### src/rtl/fifo_test_sequencer.sv
// Fill/dwell/drain exerciser for a FIFO: writes DEPTH LFSR words, waits, reads and checks them.
// Define SEQ_ERR_COUNT_EN to expose a saturating mismatch count on err_cnt.
module fifo_test_sequencer #(
    parameter int unsigned DSIZE   = 8,
    parameter int unsigned ASIZE   = 4,
    parameter int unsigned GAP     = 0,
    parameter logic [15:0] SEED    = 16'hACE1,
    parameter int unsigned TIMEOUT = 65535
) (
    input  logic             clk,
    input  logic             rst_n,
    input  logic             start,
    input  logic             wfull,
    input  logic             rempty,
    input  logic [DSIZE-1:0] rdata,
    output logic             winc,
    output logic             rinc,
    output logic [DSIZE-1:0] wdata,
    output logic             busy,
    output logic             done,
    output logic             pass,
    output logic             timeout,
    output logic [7:0]       err_cnt
);
    localparam int unsigned DEPTH = 1 << ASIZE;
    localparam int unsigned CW    = ASIZE + 1;
    localparam int unsigned GW    = (GAP > 0) ? $clog2(GAP + 1) : 1;
    localparam int unsigned TW    = (TIMEOUT > 1) ? $clog2(TIMEOUT + 1) : 1;

    typedef enum logic [2:0] {StIdle, StFill, StDwell, StDrain, StDone, StErr} state_t;

    state_t          state_q, state_d;
    logic [15:0]     wr_lfsr_q, wr_lfsr_d, rd_lfsr_q, rd_lfsr_d;
    logic [CW-1:0]   wr_cnt_q, wr_cnt_d, rd_cnt_q, rd_cnt_d, dwell_q, dwell_d;
    logic [GW-1:0]   gap_q, gap_d;
    logic [TW-1:0]   stall_q, stall_d;
    logic            full_seen_q, full_seen_d, pass_q, pass_d, timeout_q, timeout_d;
    logic            mismatch, err_clr, err_any;

    function automatic logic [15:0] lfsr_step(input logic [15:0] q);
        return {q[14:0], q[15] ^ q[13] ^ q[12] ^ q[10]};
    endfunction

    always_ff @(posedge clk or negedge rst_n) begin
        if (!rst_n) begin
            state_q     <= StIdle;
            wr_lfsr_q   <= SEED;
            rd_lfsr_q   <= SEED;
            wr_cnt_q    <= '0;
            rd_cnt_q    <= '0;
            dwell_q     <= '0;
            gap_q       <= '0;
            stall_q     <= '0;
            full_seen_q <= 1'b0;
            pass_q      <= 1'b0;
            timeout_q   <= 1'b0;
        end else begin
            state_q     <= state_d;
            wr_lfsr_q   <= wr_lfsr_d;
            rd_lfsr_q   <= rd_lfsr_d;
            wr_cnt_q    <= wr_cnt_d;
            rd_cnt_q    <= rd_cnt_d;
            dwell_q     <= dwell_d;
            gap_q       <= gap_d;
            stall_q     <= stall_d;
            full_seen_q <= full_seen_d;
            pass_q      <= pass_d;
            timeout_q   <= timeout_d;
        end
    end

    always_comb begin
        state_d     = state_q;
        wr_lfsr_d   = wr_lfsr_q;
        rd_lfsr_d   = rd_lfsr_q;
        wr_cnt_d    = wr_cnt_q;
        rd_cnt_d    = rd_cnt_q;
        dwell_d     = dwell_q;
        gap_d       = (gap_q != '0) ? gap_q - GW'(1) : gap_q;
        stall_d     = stall_q;
        full_seen_d = full_seen_q;
        pass_d      = pass_q;
        timeout_d   = timeout_q;
        winc        = 1'b0;
        rinc        = 1'b0;
        mismatch    = 1'b0;
        err_clr     = 1'b0;
        unique case (state_q)
            StIdle, StDone, StErr: begin
                if (start) begin
                    state_d     = StFill;
                    wr_lfsr_d   = SEED;
                    rd_lfsr_d   = SEED;
                    wr_cnt_d    = '0;
                    rd_cnt_d    = '0;
                    dwell_d     = '0;
                    gap_d       = '0;
                    stall_d     = '0;
                    full_seen_d = 1'b0;
                    pass_d      = 1'b0;
                    timeout_d   = 1'b0;
                    err_clr     = 1'b1;
                end
            end
            StFill: begin
                if (wfull) begin
                    if (stall_q == TW'(TIMEOUT - 1)) begin
                        state_d   = StErr;
                        timeout_d = 1'b1;
                        pass_d    = 1'b0;
                    end else begin
                        stall_d = stall_q + TW'(1);
                    end
                end else begin
                    stall_d = '0;
                    if (gap_q == '0) begin
                        winc      = 1'b1;
                        wr_lfsr_d = lfsr_step(wr_lfsr_q);
                        wr_cnt_d  = wr_cnt_q + CW'(1);
                        gap_d     = GW'(GAP);
                        if (wr_cnt_q == CW'(DEPTH - 1)) begin
                            state_d = StDwell;
                            dwell_d = '0;
                        end
                    end
                end
            end
            StDwell: begin
                // The full flag is judged once the last write has landed in the FIFO.
                if (dwell_q == '0) full_seen_d = wfull;
                if (dwell_q == CW'(2 * DEPTH - 1)) state_d = StDrain;
                else dwell_d = dwell_q + CW'(1);
            end
            StDrain: begin
                if (rempty) begin
                    if (stall_q == TW'(TIMEOUT - 1)) begin
                        state_d   = StErr;
                        timeout_d = 1'b1;
                        pass_d    = 1'b0;
                    end else begin
                        stall_d = stall_q + TW'(1);
                    end
                end else begin
                    stall_d = '0;
                    if (gap_q == '0) begin
                        rinc      = 1'b1;
                        mismatch  = (rdata != rd_lfsr_q[DSIZE-1:0]);
                        rd_lfsr_d = lfsr_step(rd_lfsr_q);
                        rd_cnt_d  = rd_cnt_q + CW'(1);
                        gap_d     = GW'(GAP);
                        if (rd_cnt_q == CW'(DEPTH - 1)) begin
                            state_d = StDone;
                            pass_d  = full_seen_q && !err_any && !mismatch;
                        end
                    end
                end
            end
            default: state_d = StIdle;
        endcase
    end

`ifdef SEQ_ERR_COUNT_EN
    logic [7:0] err_cnt_q;
    always_ff @(posedge clk or negedge rst_n) begin
        if (!rst_n) err_cnt_q <= 8'd0;
        else if (err_clr) err_cnt_q <= 8'd0;
        else if (mismatch && (err_cnt_q != 8'hFF)) err_cnt_q <= err_cnt_q + 8'd1;
    end
    assign err_any = (err_cnt_q != 8'd0);
    assign err_cnt = err_cnt_q;
`else
    logic mism_q;
    always_ff @(posedge clk or negedge rst_n) begin
        if (!rst_n) mism_q <= 1'b0;
        else if (err_clr) mism_q <= 1'b0;
        else if (mismatch) mism_q <= 1'b1;
    end
    assign err_any = mism_q;
    assign err_cnt = 8'd0;
`endif

    // wdata only carries the LFSR word while it is being strobed, so it idles at zero.
    assign wdata   = winc ? wr_lfsr_q[DSIZE-1:0] : '0;
    assign busy    = (state_q == StFill) || (state_q == StDwell) || (state_q == StDrain);
    assign done    = (state_q == StDone);
    assign pass    = pass_q;
    assign timeout = timeout_q;

endmodule

### config.mk
export PLATFORM = asap7
export DESIGN_NAME = fifo_test_sequencer
export DESIGN_NICKNAME = d
export VERILOG_FILES = /design/src/rtl/fifo_test_sequencer.sv
export SDC_FILE = /design/constraint.sdc
export NUM_CORES = 1
export LEC_CHECK = 0
export ABC_AREA = 1
export ABC_CLOCK_PERIOD_IN_PS = 515
export BUFFER_PORTS_ARGS = -buffer_cell BUFx2_ASAP7_75t_R
export CAP_MARGIN = 10
export CORE_MARGIN = 3
export CORE_UTILIZATION = 65
export CORNER = BC
export CTS_CLUSTER_DIAMETER = 25
export DETAILED_ROUTE_END_ITERATION = 6
export PLACE_DENSITY = 0.92
export RECOVER_POWER = 50
export SLEW_MARGIN = 20
export SYNTH_ARGS = -nofsm -noshare
export SYNTH_HDL_FRONTEND = slang
export SYNTH_SLANG_ARGS = --single-unit
### constraint.sdc
# times in ps, capacitances in fF
create_clock -name clk -period 515 [get_ports clk]
set_input_delay 103 -clock clk [delete_from_list [all_inputs] [get_ports clk]]
set_output_delay 103 -clock clk [all_outputs]
set_load 0.5 [all_outputs]
==> results of run 1 <==
[cell families after synthesis]
group / count (synthesis) / share of synthesized area, %
buf+inv: 64 / 6.058
other cells: 2 / 0.1454
flops: 70 / 44.10
compound gates: 94 / 18.88
xor+xnor: 15 / 3.998
simple gates: 169 / 26.82
[how the worst max path moves through the flow]
stage                     endpoint  slack [ps]  cells past startpoint
after floorplan           wdata[4]         237                      4
after global placement    wdata[0]         197                      5
after detailed placement  wdata[1]         192                      5
after CTS                 wdata[1]         159                      6
after global routing      wdata[1]         125                      6
final                     wdata[1]         140                      6
[metrics by stage]
stage	std cells	setup slack, ps	power, W	hold WS (ps)
2_1_floorplan	490	236.6	0.0008175	37.18
3_3_place_gp	569	197.4	0.0008613	38.97
3_5_place_dp	569	192.4	0.0008719	39.36
4_1_cts	585	158.8	0.001003	39.35
5_1_grt	585	124.7	0.001036	40.81
6_report	585	139.8	0.0009981	38.45
[metal layers]
metal  track usage, %  share of wire, %  vias up
M7                  0                 0        -
M5              1.443               3.5        0
M6                  0                 0        0
M2              11.96                35     2150
M1                  -                 -     1443
M3              11.04                53      250
M4              1.293               8.5       41
[sequential cells by signal (all words and copies together), names as in the netlist]
signal / cells
rd_lfsr_q: 16
stall_q: 16
wr_lfsr_q: 16
dwell_q: 5
rd_cnt_q: 5
wr_cnt_q: 5
state_q: 3
err_any: 1
full_seen_q: 1
pass: 1
timeout: 1
[cell type report]
cell class	instances	area (um2)	area share [%]
tie	78	3.412	5.057
timing repair buffer	27	1.968	2.918
clock inverter	5	0.4811	0.7132
sequential	70	26.54	39.33
inverter	48	2.231	3.307
multi-input combinational	278	29.79	44.15
clock buffer	11	1.064	1.578
tap	68	1.983	2.939
[cells in the final DEF (no fill, tap or decap), types with 7 or more instances in the layout]
cell type and instances:
AND2x2 12, AND3x1 12, AO21x1 14, AOI21x1 17
AOI22x1 16, BUFx2 36, DFFASRHQNx1 70, INVx1 44
NAND2x1 58, NOR2x1 64, OA21x2 7, OAI21x1 26
OAI22x1 13, TIEHIx1 70, TIELOx1 8, XNOR2x2 10
[report_power, final]
group / leakage [nW] / switching, W / internal, W
clock network: 1.15 / 0.0000811 / 0.0000529
registers: 7.76 / 0.0000890 / 0.000274
logic: 21.9 / 0.000305 / 0.000195
==> results.yml, run 1 <==
worst_setup_path:
  r2r-start: "state_q[2]"
  crit_arrival_ps: 272
  cp-end-kind: "primary output"
  cpMaxStageDelayCell: "DFFASRHQNx1"
  r2r_cells: 7
  max_stage_delay_ps: 63
  path_class: "reg -> out"
  startpoint: "state_q[0]"
  reg2reg_to: "wr_cnt_q[0]"
  critPathBufInv: 2
  crit_family: "simple AND/OR/NAND/NOR gates"
  r2r_setup_slack_ps: 216
  path_cells: "INVx1 -> NAND2x1 -> NOR2x2 -> NAND2x2 -> NOR2x1 -> BUFx2"
  worstPathRequired_ps: 412
  crit_fanout: 17
  worstSetupStartpointType: "register"
timing:
  finalCritPeriodShare_pct: 72.86
  min_period_ps: 375.2
  drv_slew: 0
  fmax_mhz: 2665
  rsz0062_at_grt: "no"
  tns_ps: 0
  max-slew-margin-rel_pct: 45.71
  setup_violations: 0
  final_hold_viol_count: 0
  skew_ps: 4.524
  worstMarginPinSlew_ps: 173.7
place:
  routabilityCongestion: 0.5501
  port_buffers: 26
  dpl_cell_area_um2: 66.12
  hpwl_um: 807.9
die:
  fp.dieH_um: 15.62
  io_pins: 35
  num_rows: 34
  die_w_um: 15.62
  initial_core_util_pct: 68.58
  dieArea_um2: 244.0
  core_um2: 87.74
final_layout:
  antenna_cells: 0
  nNetsFinal: 525
  fillers: 440
  drive_gt1_share_pct: 18.38
  syn_to_final_growth_pct: 12.11
  postLayoutCoreUtil_pct: 76.89
  finalInstanceArea_um2: 67.46
cts:
  cts_tree: "built"
  ctsHoldBuffers: 0
  cts.sinks: 70
  clk_latency_ps: 48
  cts_root_buf: "BUFx2"
  cts_buffers: 9
  h-tree-depth: 3
  cts_resized: 0
  path_clk_slew_ps: 28
  clockBufferDepth: 2
  post_cts.repair.setup_buffers: 0
run:
  cap_violations: 0
global_routing:
  grt_max_degree: 46
  grt_pass1_vias: 3526
  grt_usage_pct: 5.325
  grt_pass1_wl_um: 1760
  grt-ovfl-total: 0
synthesis:
  synth_area_per_cell_um2: 0.1453
  synth_cell_types: 30
  ys_seq_elements: 70
  synthFlopType: "DFFASRHQNx1"
  synth_top_cell_by_area: "DFFASRHQNx1"
  netlist_top_cells_area: "DFFASRHQNx1, NOR2x1, NAND2x1, OAI21x1, AOI22x1"
  synthMostInstantiatedCell: "DFFASRHQNx1"
  synth.cell_area_um2: 60.17
  synthCells: 414
  yosys_warnings: 1
  async_flop_share_pct: 100.0
  synth_top_area_share_pct: 44.10
  synthTopCellsByCount: "DFFASRHQNx1, NOR2x1, NAND2x1, INVx1, OAI21x1"
  synth-seq-area-share_pct: 44.10
detailed_routing:
  postRouteAntennaNets: 0
  dr_wl_m4_um: 89
  drc: 0
  dr_total_vias: 3884
  wl_m3_um: 551
  wl_m2_um: 369
  via_per_inst: 6.639
  firstDrtPassIters: 3
  drt-total-wl_um: 1048
  wl_per_cell_um: 1.791
  first_iter_violations: 40
worst_hold_path:
  hold_path.class: "reg -> reg"
  min_from: "wr_lfsr_q[9]"
  hold_path_depth: 1
  hold_end: "wr_lfsr_q[10]"
power:
  p_leak_nw: 30.86
  vdd_ir_drop_max_v: 0.004679
  cellPowerDensity_nw_per_um2: 14790
status:
  status: "finished, final reports clean"
Note: power is estimated with default switching activity, not from simulation.
==> run 2, diff against run 1 <==
--- a/config.mk
+++ b/config.mk
@@ -6,15 +6,15 @@
 export NUM_CORES = 1
 export LEC_CHECK = 0
 export ABC_AREA = 1
-export ABC_CLOCK_PERIOD_IN_PS = 515
+export ABC_CLOCK_PERIOD_IN_PS = 360
 export BUFFER_PORTS_ARGS = -buffer_cell BUFx2_ASAP7_75t_R
 export CAP_MARGIN = 10
 export CORE_MARGIN = 3
-export CORE_UTILIZATION = 65
+export CORE_UTILIZATION = 61
 export CORNER = BC
 export CTS_CLUSTER_DIAMETER = 25
 export DETAILED_ROUTE_END_ITERATION = 6
-export PLACE_DENSITY = 0.92
+export PLACE_DENSITY = 0.87
 export RECOVER_POWER = 50
 export SLEW_MARGIN = 20
 export SYNTH_ARGS = -nofsm -noshare
==> constraint.sdc (replaced) <==
# times in ps, capacitances in fF
create_clock -name clk -period 360 [get_ports clk]
set_input_delay 72 -clock clk [delete_from_list [all_inputs] [get_ports clk]]
set_output_delay 72 -clock clk [all_outputs]
set_load 0.5 [all_outputs]
==> results.yml, run 2 (synthesized netlist as in run 1, its figures left out) <==
detailed_routing:
  drt-total-wl_um: 1041
  dr_total_vias: 3866
  wl_per_cell_um: 1.770
  wl_m2_um: 382
  via_per_inst: 6.575
  drc: 0
  dr_wl_m4_um: 76
  postRouteAntennaNets: 0
  wl_m3_um: 533
  firstDrtPassIters: 2
  first_iter_violations: 71
cts:
  path_clk_slew_ps: 27
  clockBufferDepth: 2
  h-tree-depth: 3
  cts_buffers: 9
  cts_tree: "built"
  cts_resized: 0
  cts_root_buf: "BUFx2"
  clk_latency_ps: 46
  ctsHoldBuffers: 0
  post_cts.repair.setup_buffers: 0
  cts.sinks: 70
worst_setup_path:
  cp-end-kind: "primary output"
  crit_arrival_ps: 260
  r2r-start: "state_q[2]"
  r2r_setup_slack_ps: 83
  worstPathRequired_ps: 288
  startpoint: "state_q[0]"
  crit_fanout: 17
  worstSetupStartpointType: "register"
  path_class: "reg -> out"
power:
  cellPowerDensity_nw_per_um2: 21090
  power_frac_comb_pct: 50.4
  vdd_ir_drop_max_v: 0.007662
  p_leak_nw: 31.13
  p_switching_w: 0.0006770
  internal-power_w: 0.0007518
  clock_power_share_pct: 13.1
  sw_frac_of_total_pct: 47.38
  p_seq_share_pct: 36.4
timing:
  skew_ps: 4.398
  rsz0062_at_grt: "no"
  tns_ps: 0
  final_hold_viol_count: 0
  worstMarginPinSlew_ps: 205.1
  min_period_ps: 331.6
  finalCritPeriodShare_pct: 92.12
  fmax_mhz: 3015
  timing.hold.ws_ps: 36.71
  max-slew-margin-rel_pct: 35.90
  drv_slew: 0
  setup_violations: 0
global_routing:
  grt_pass1_vias: 3537
  grt-ovfl-total: 0
  grt_max_degree: 46
  grt_pass1_wl_um: 1711
  grt_usage_pct: 5.052
final_layout:
  drive_gt1_share_pct: 19.11
  antenna_cells: 0
  syn_to_final_growth_pct: 12.60
  top_regs: "rd_lfsr_q (16), stall_q (16), wr_lfsr_q (16)"
  final_cell_mix: "DFFASRHQNx1, TIEHIx1, NOR2x1"
  nNetsFinal: 527
die:
  fp.dieH_um: 15.93
  dieArea_um2: 253.8
  die_w_um: 15.93
  initial_core_util_pct: 64.43
  core_um2: 93.38
  num_rows: 35
  io_pins: 35
status:
  status: "finished, final reports clean"
worst_hold_path:
  hold_path.class: "reg -> reg"
  min_from: "wr_lfsr_q[8]"
place:
  routabilityCongestion: 0.5498
  port_buffers: 26
  hpwl_um: 816.6
run:
  cap_violations: 0
## run 2: through the flow
| step | cell area (um2) | util (%) | total power (W) | setup slack (ps) | cells |
|---|---|---|---|---|---|
| 2_1_floorplan | 63.50 | - | 0.001170 | 122.4 | 490 |
| 3_3_place_gp | 66.35 | 71.05 | 0.001237 | 98.92 | 573 |
| 6_report | 67.75 | 72.55 | 0.001429 | 28.38 | 588 |
| 4_1_cts | 67.83 | 72.63 | 0.001435 | 38.91 | 588 |
| 3_5_place_dp | 66.35 | 71.05 | 0.001251 | 92.12 | 573 |
| 5_1_grt | 67.75 | 72.55 | 0.001483 | 17.59 | 588 |
## run 2: worst paths after layout
kind                                  to  depth (start not counted)
setup / recovery                wdata[0]                          6
hold / removal              wr_lfsr_q[9]                          1
setup reg to reg             wr_cnt_q[0]                          8
hold reg to reg             wr_lfsr_q[9]                          1
max in group asynchronous  rd_lfsr_q[13]                          1
min in group asynchronous    wr_cnt_q[2]                          1
## run 2: per-layer routing
metal	track usage, %	part of all wire [%]
M4	1.173	7.3
M7	0	0
M5	1.637	4.6
M3	10.37	51
M6	0	0
M2	11.26	37
## run 2: worst max-delay path, stage by stage (launching register included)
cell and delay [ps]:
DFFASRHQNx1 63, INVx1 24, NAND2x2 23, NOR2x2 20, NAND2x2 40, NOR2x1 19
BUFx2 18
## run 2: final cells by class
| class | instances | area, um2 |
|---|---|---|
| clock buffers | 11 | 1.123 |
| clock inverters | 4 | 0.3499 |
| fillers | 465 | 25.63 |
| inverters | 48 | 2.245 |
| multi-input cells | 278 | 29.90 |
| flip-flops and latches | 70 | 26.54 |
| well taps | 70 | 2.041 |
| tie cells | 78 | 3.412 |
| repair buffers | 29 | 2.143 |
## run 2: power by group through the flow
stage,Sequential [W],Clock (W),Combinational (W)
2_1_floorplan,0.000505,0,0.000664
3_3_place_gp,0.000526,0,0.000710
3_5_place_dp,0.000530,0,0.000721
4_1_cts,0.000522,0.000190,0.000723
5_1_grt,0.000528,0.000199,0.000756
6_report,0.000520,0.000188,0.000721
==> run 3, diff against run 2 <==
--- a/config.mk
+++ b/config.mk
@@ -10,11 +10,12 @@
 export BUFFER_PORTS_ARGS = -buffer_cell BUFx2_ASAP7_75t_R
 export CAP_MARGIN = 10
 export CORE_MARGIN = 3
-export CORE_UTILIZATION = 61
+export CORE_UTILIZATION = 62
 export CORNER = BC
-export CTS_CLUSTER_DIAMETER = 25
+export CTS_BUF_LIST = BUFx4_ASAP7_75t_R
+export CTS_CLUSTER_DIAMETER = 10
 export DETAILED_ROUTE_END_ITERATION = 6
-export PLACE_DENSITY = 0.87
+export PLACE_DENSITY = 0.89
 export RECOVER_POWER = 50
 export SLEW_MARGIN = 20
 export SYNTH_ARGS = -nofsm -noshare
==> results.yml, run 3 (synthesized netlist as in run 1, its figures left out) <==
status:
  status: "finished, final reports clean"
timing:
  fmax_mhz: 3105
  fin_ws_ps: 37.98
  worstMarginPinSlew_ps: 158.6
  max-slew-margin-rel_pct: 50.44
  finalCritPeriodShare_pct: 89.45
  min_period_ps: 322.0
  skew_ps: 3.177
  final_hold_viol_count: 0
  drv_slew: 0
  setup_violations: 0
  tns_ps: 0
  rsz0062_at_grt: "no"
worst_setup_path:
  crit_fanout: 17
  crit_family: "simple AND/OR/NAND/NOR gates"
  path_class: "reg -> out"
  worstPathRequired_ps: 288
  path_cells: "INVx3 -> NAND2x2 -> NOR2x2 -> NAND2x2 -> NOR2x1 -> BUFx2"
  max_stage_delay_ps: 64
  crit_top_cell: "NAND2x2"
  cpMaxStageDelayCell: "DFFASRHQNx1"
  worstSetupStartpointType: "register"
  crit_arrival_ps: 250
  cp-end-kind: "primary output"
  critPathBufInv: 2
global_routing:
  grt_pass1_vias: 3572
  grt-ovfl-total: 0
  grt_max_degree: 43
  grt_usage_pct: 5.170
  grt_pass1_wl_um: 1723
final_layout:
  drive_gt1_share_pct: 19.27
  syn_to_final_growth_pct: 13.13
  multi_input_area_um2: 29.90
  seqCellArea_um2: 26.54
  fillers: 461
  antenna_cells: 0
  nNetsFinal: 527
  final_cell_mix: "DFFASRHQNx1, TIEHIx1, NOR2x1"
  finalInstanceArea_um2: 68.07
  top_regs: "rd_lfsr_q (16), stall_q (16), wr_lfsr_q (16)"
  finalNonFillerCells: 589
detailed_routing:
  first_iter_violations: 60
  drt-total-wl_um: 1037
  wl_per_cell_um: 1.761
  firstDrtPassIters: 4
  drc: 0
  postRouteAntennaNets: 0
  via_per_inst: 6.475
  dr_total_vias: 3814
place:
  place_ws_ps: 92.22
  port_buffers: 26
  routabilityCongestion: 0.5553
  place_inst: 573
  hpwl_um: 813.4
  dpl_cell_area_um2: 66.41
die:
  dieArea_um2: 251.3
  num_rows: 35
  die_w_um: 15.85
  io_pins: 35
  initial_core_util_pct: 65.15
  fp.dieH_um: 15.85
  core_um2: 92.36
cts:
  cts_root_buf: "BUFx4"
  cts.sinks: 70
  ctsHoldBuffers: 0
  path_clk_slew_ps: 18
  post_cts.repair.setup_buffers: 0
  clockBufferDepth: 2
  cts_tree: "built"
  clk_latency_ps: 48
  h-tree-depth: 3
  cts_resized: 0
  cts_buffers: 9
power:
  cellPowerDensity_nw_per_um2: 21120
  p_leak_nw: 31.23
  vdd_ir_drop_max_v: 0.007212
worst_hold_path:
  hold_path.class: "in -> async"
run:
  cap_violations: 0
## run 3: power breakdown
| part | internal [W] | switching [W] | total [W] |
|---|---|---|---|
| clock | 0.0000777 | 0.000117 | 0.000195 |
| combinational | 0.000281 | 0.000441 | 0.000721 |
| sequential | 0.000393 | 0.000128 | 0.000521 |
| total | 0.000752 | 0.000686 | 0.00144 |
## run 3: final cells by class
cell class              instances  area share [%]
flip-flops and latches         70           38.98
multi-input cells             278           43.93
clock inverters                 6           1.114
tie cells                      78           5.012
clock buffers                  10           1.499
repair buffers                 29           3.148
well taps                      70           2.999
inverters                      48           3.320
## run 3: path summary, 6_finish.rpt
check / endpoint / from / slack [ps] / cells past startpoint
worst max-delay path: wdata[2] / state_q[0] / 38 / 6
worst min-delay path: dwell_q[2] / rst_n / 38 / 1
worst max register to register: wr_cnt_q[0] / state_q[2] / 86 / 8
worst min register to register: wr_lfsr_q[12] / wr_lfsr_q[11] / 39 / 1
max in group asynchronous: wr_lfsr_q[15] / rst_n / 176 / 2
min in group clk: wr_lfsr_q[12] / wr_lfsr_q[11] / 39 / 1
## run 3: per-stage QoR
stage | hold WS [ps] | util [%] | total power, W
2_1_floorplan | 37.18 | - | 0.001170
3_3_place_gp | 38.51 | 71.90 | 0.001236
3_5_place_dp | 39.42 | 71.90 | 0.001250
4_1_cts | 38.42 | 73.83 | 0.001443
5_1_grt | 39.33 | 73.70 | 0.001491
6_report | 38.07 | 73.70 | 0.001438
## run 3: metal layers
metal / wire, um / track usage [%] / vias to the layer above
M1: - / - / 1447
M2: 362 / 11.17 / 2119
M3: 546 / 10.84 / 206
M4: 80 / 1.167 / 42
M5: 48 / 1.811 / 0
M6: 0 / 0 / 0
M7: 0 / 0 / -
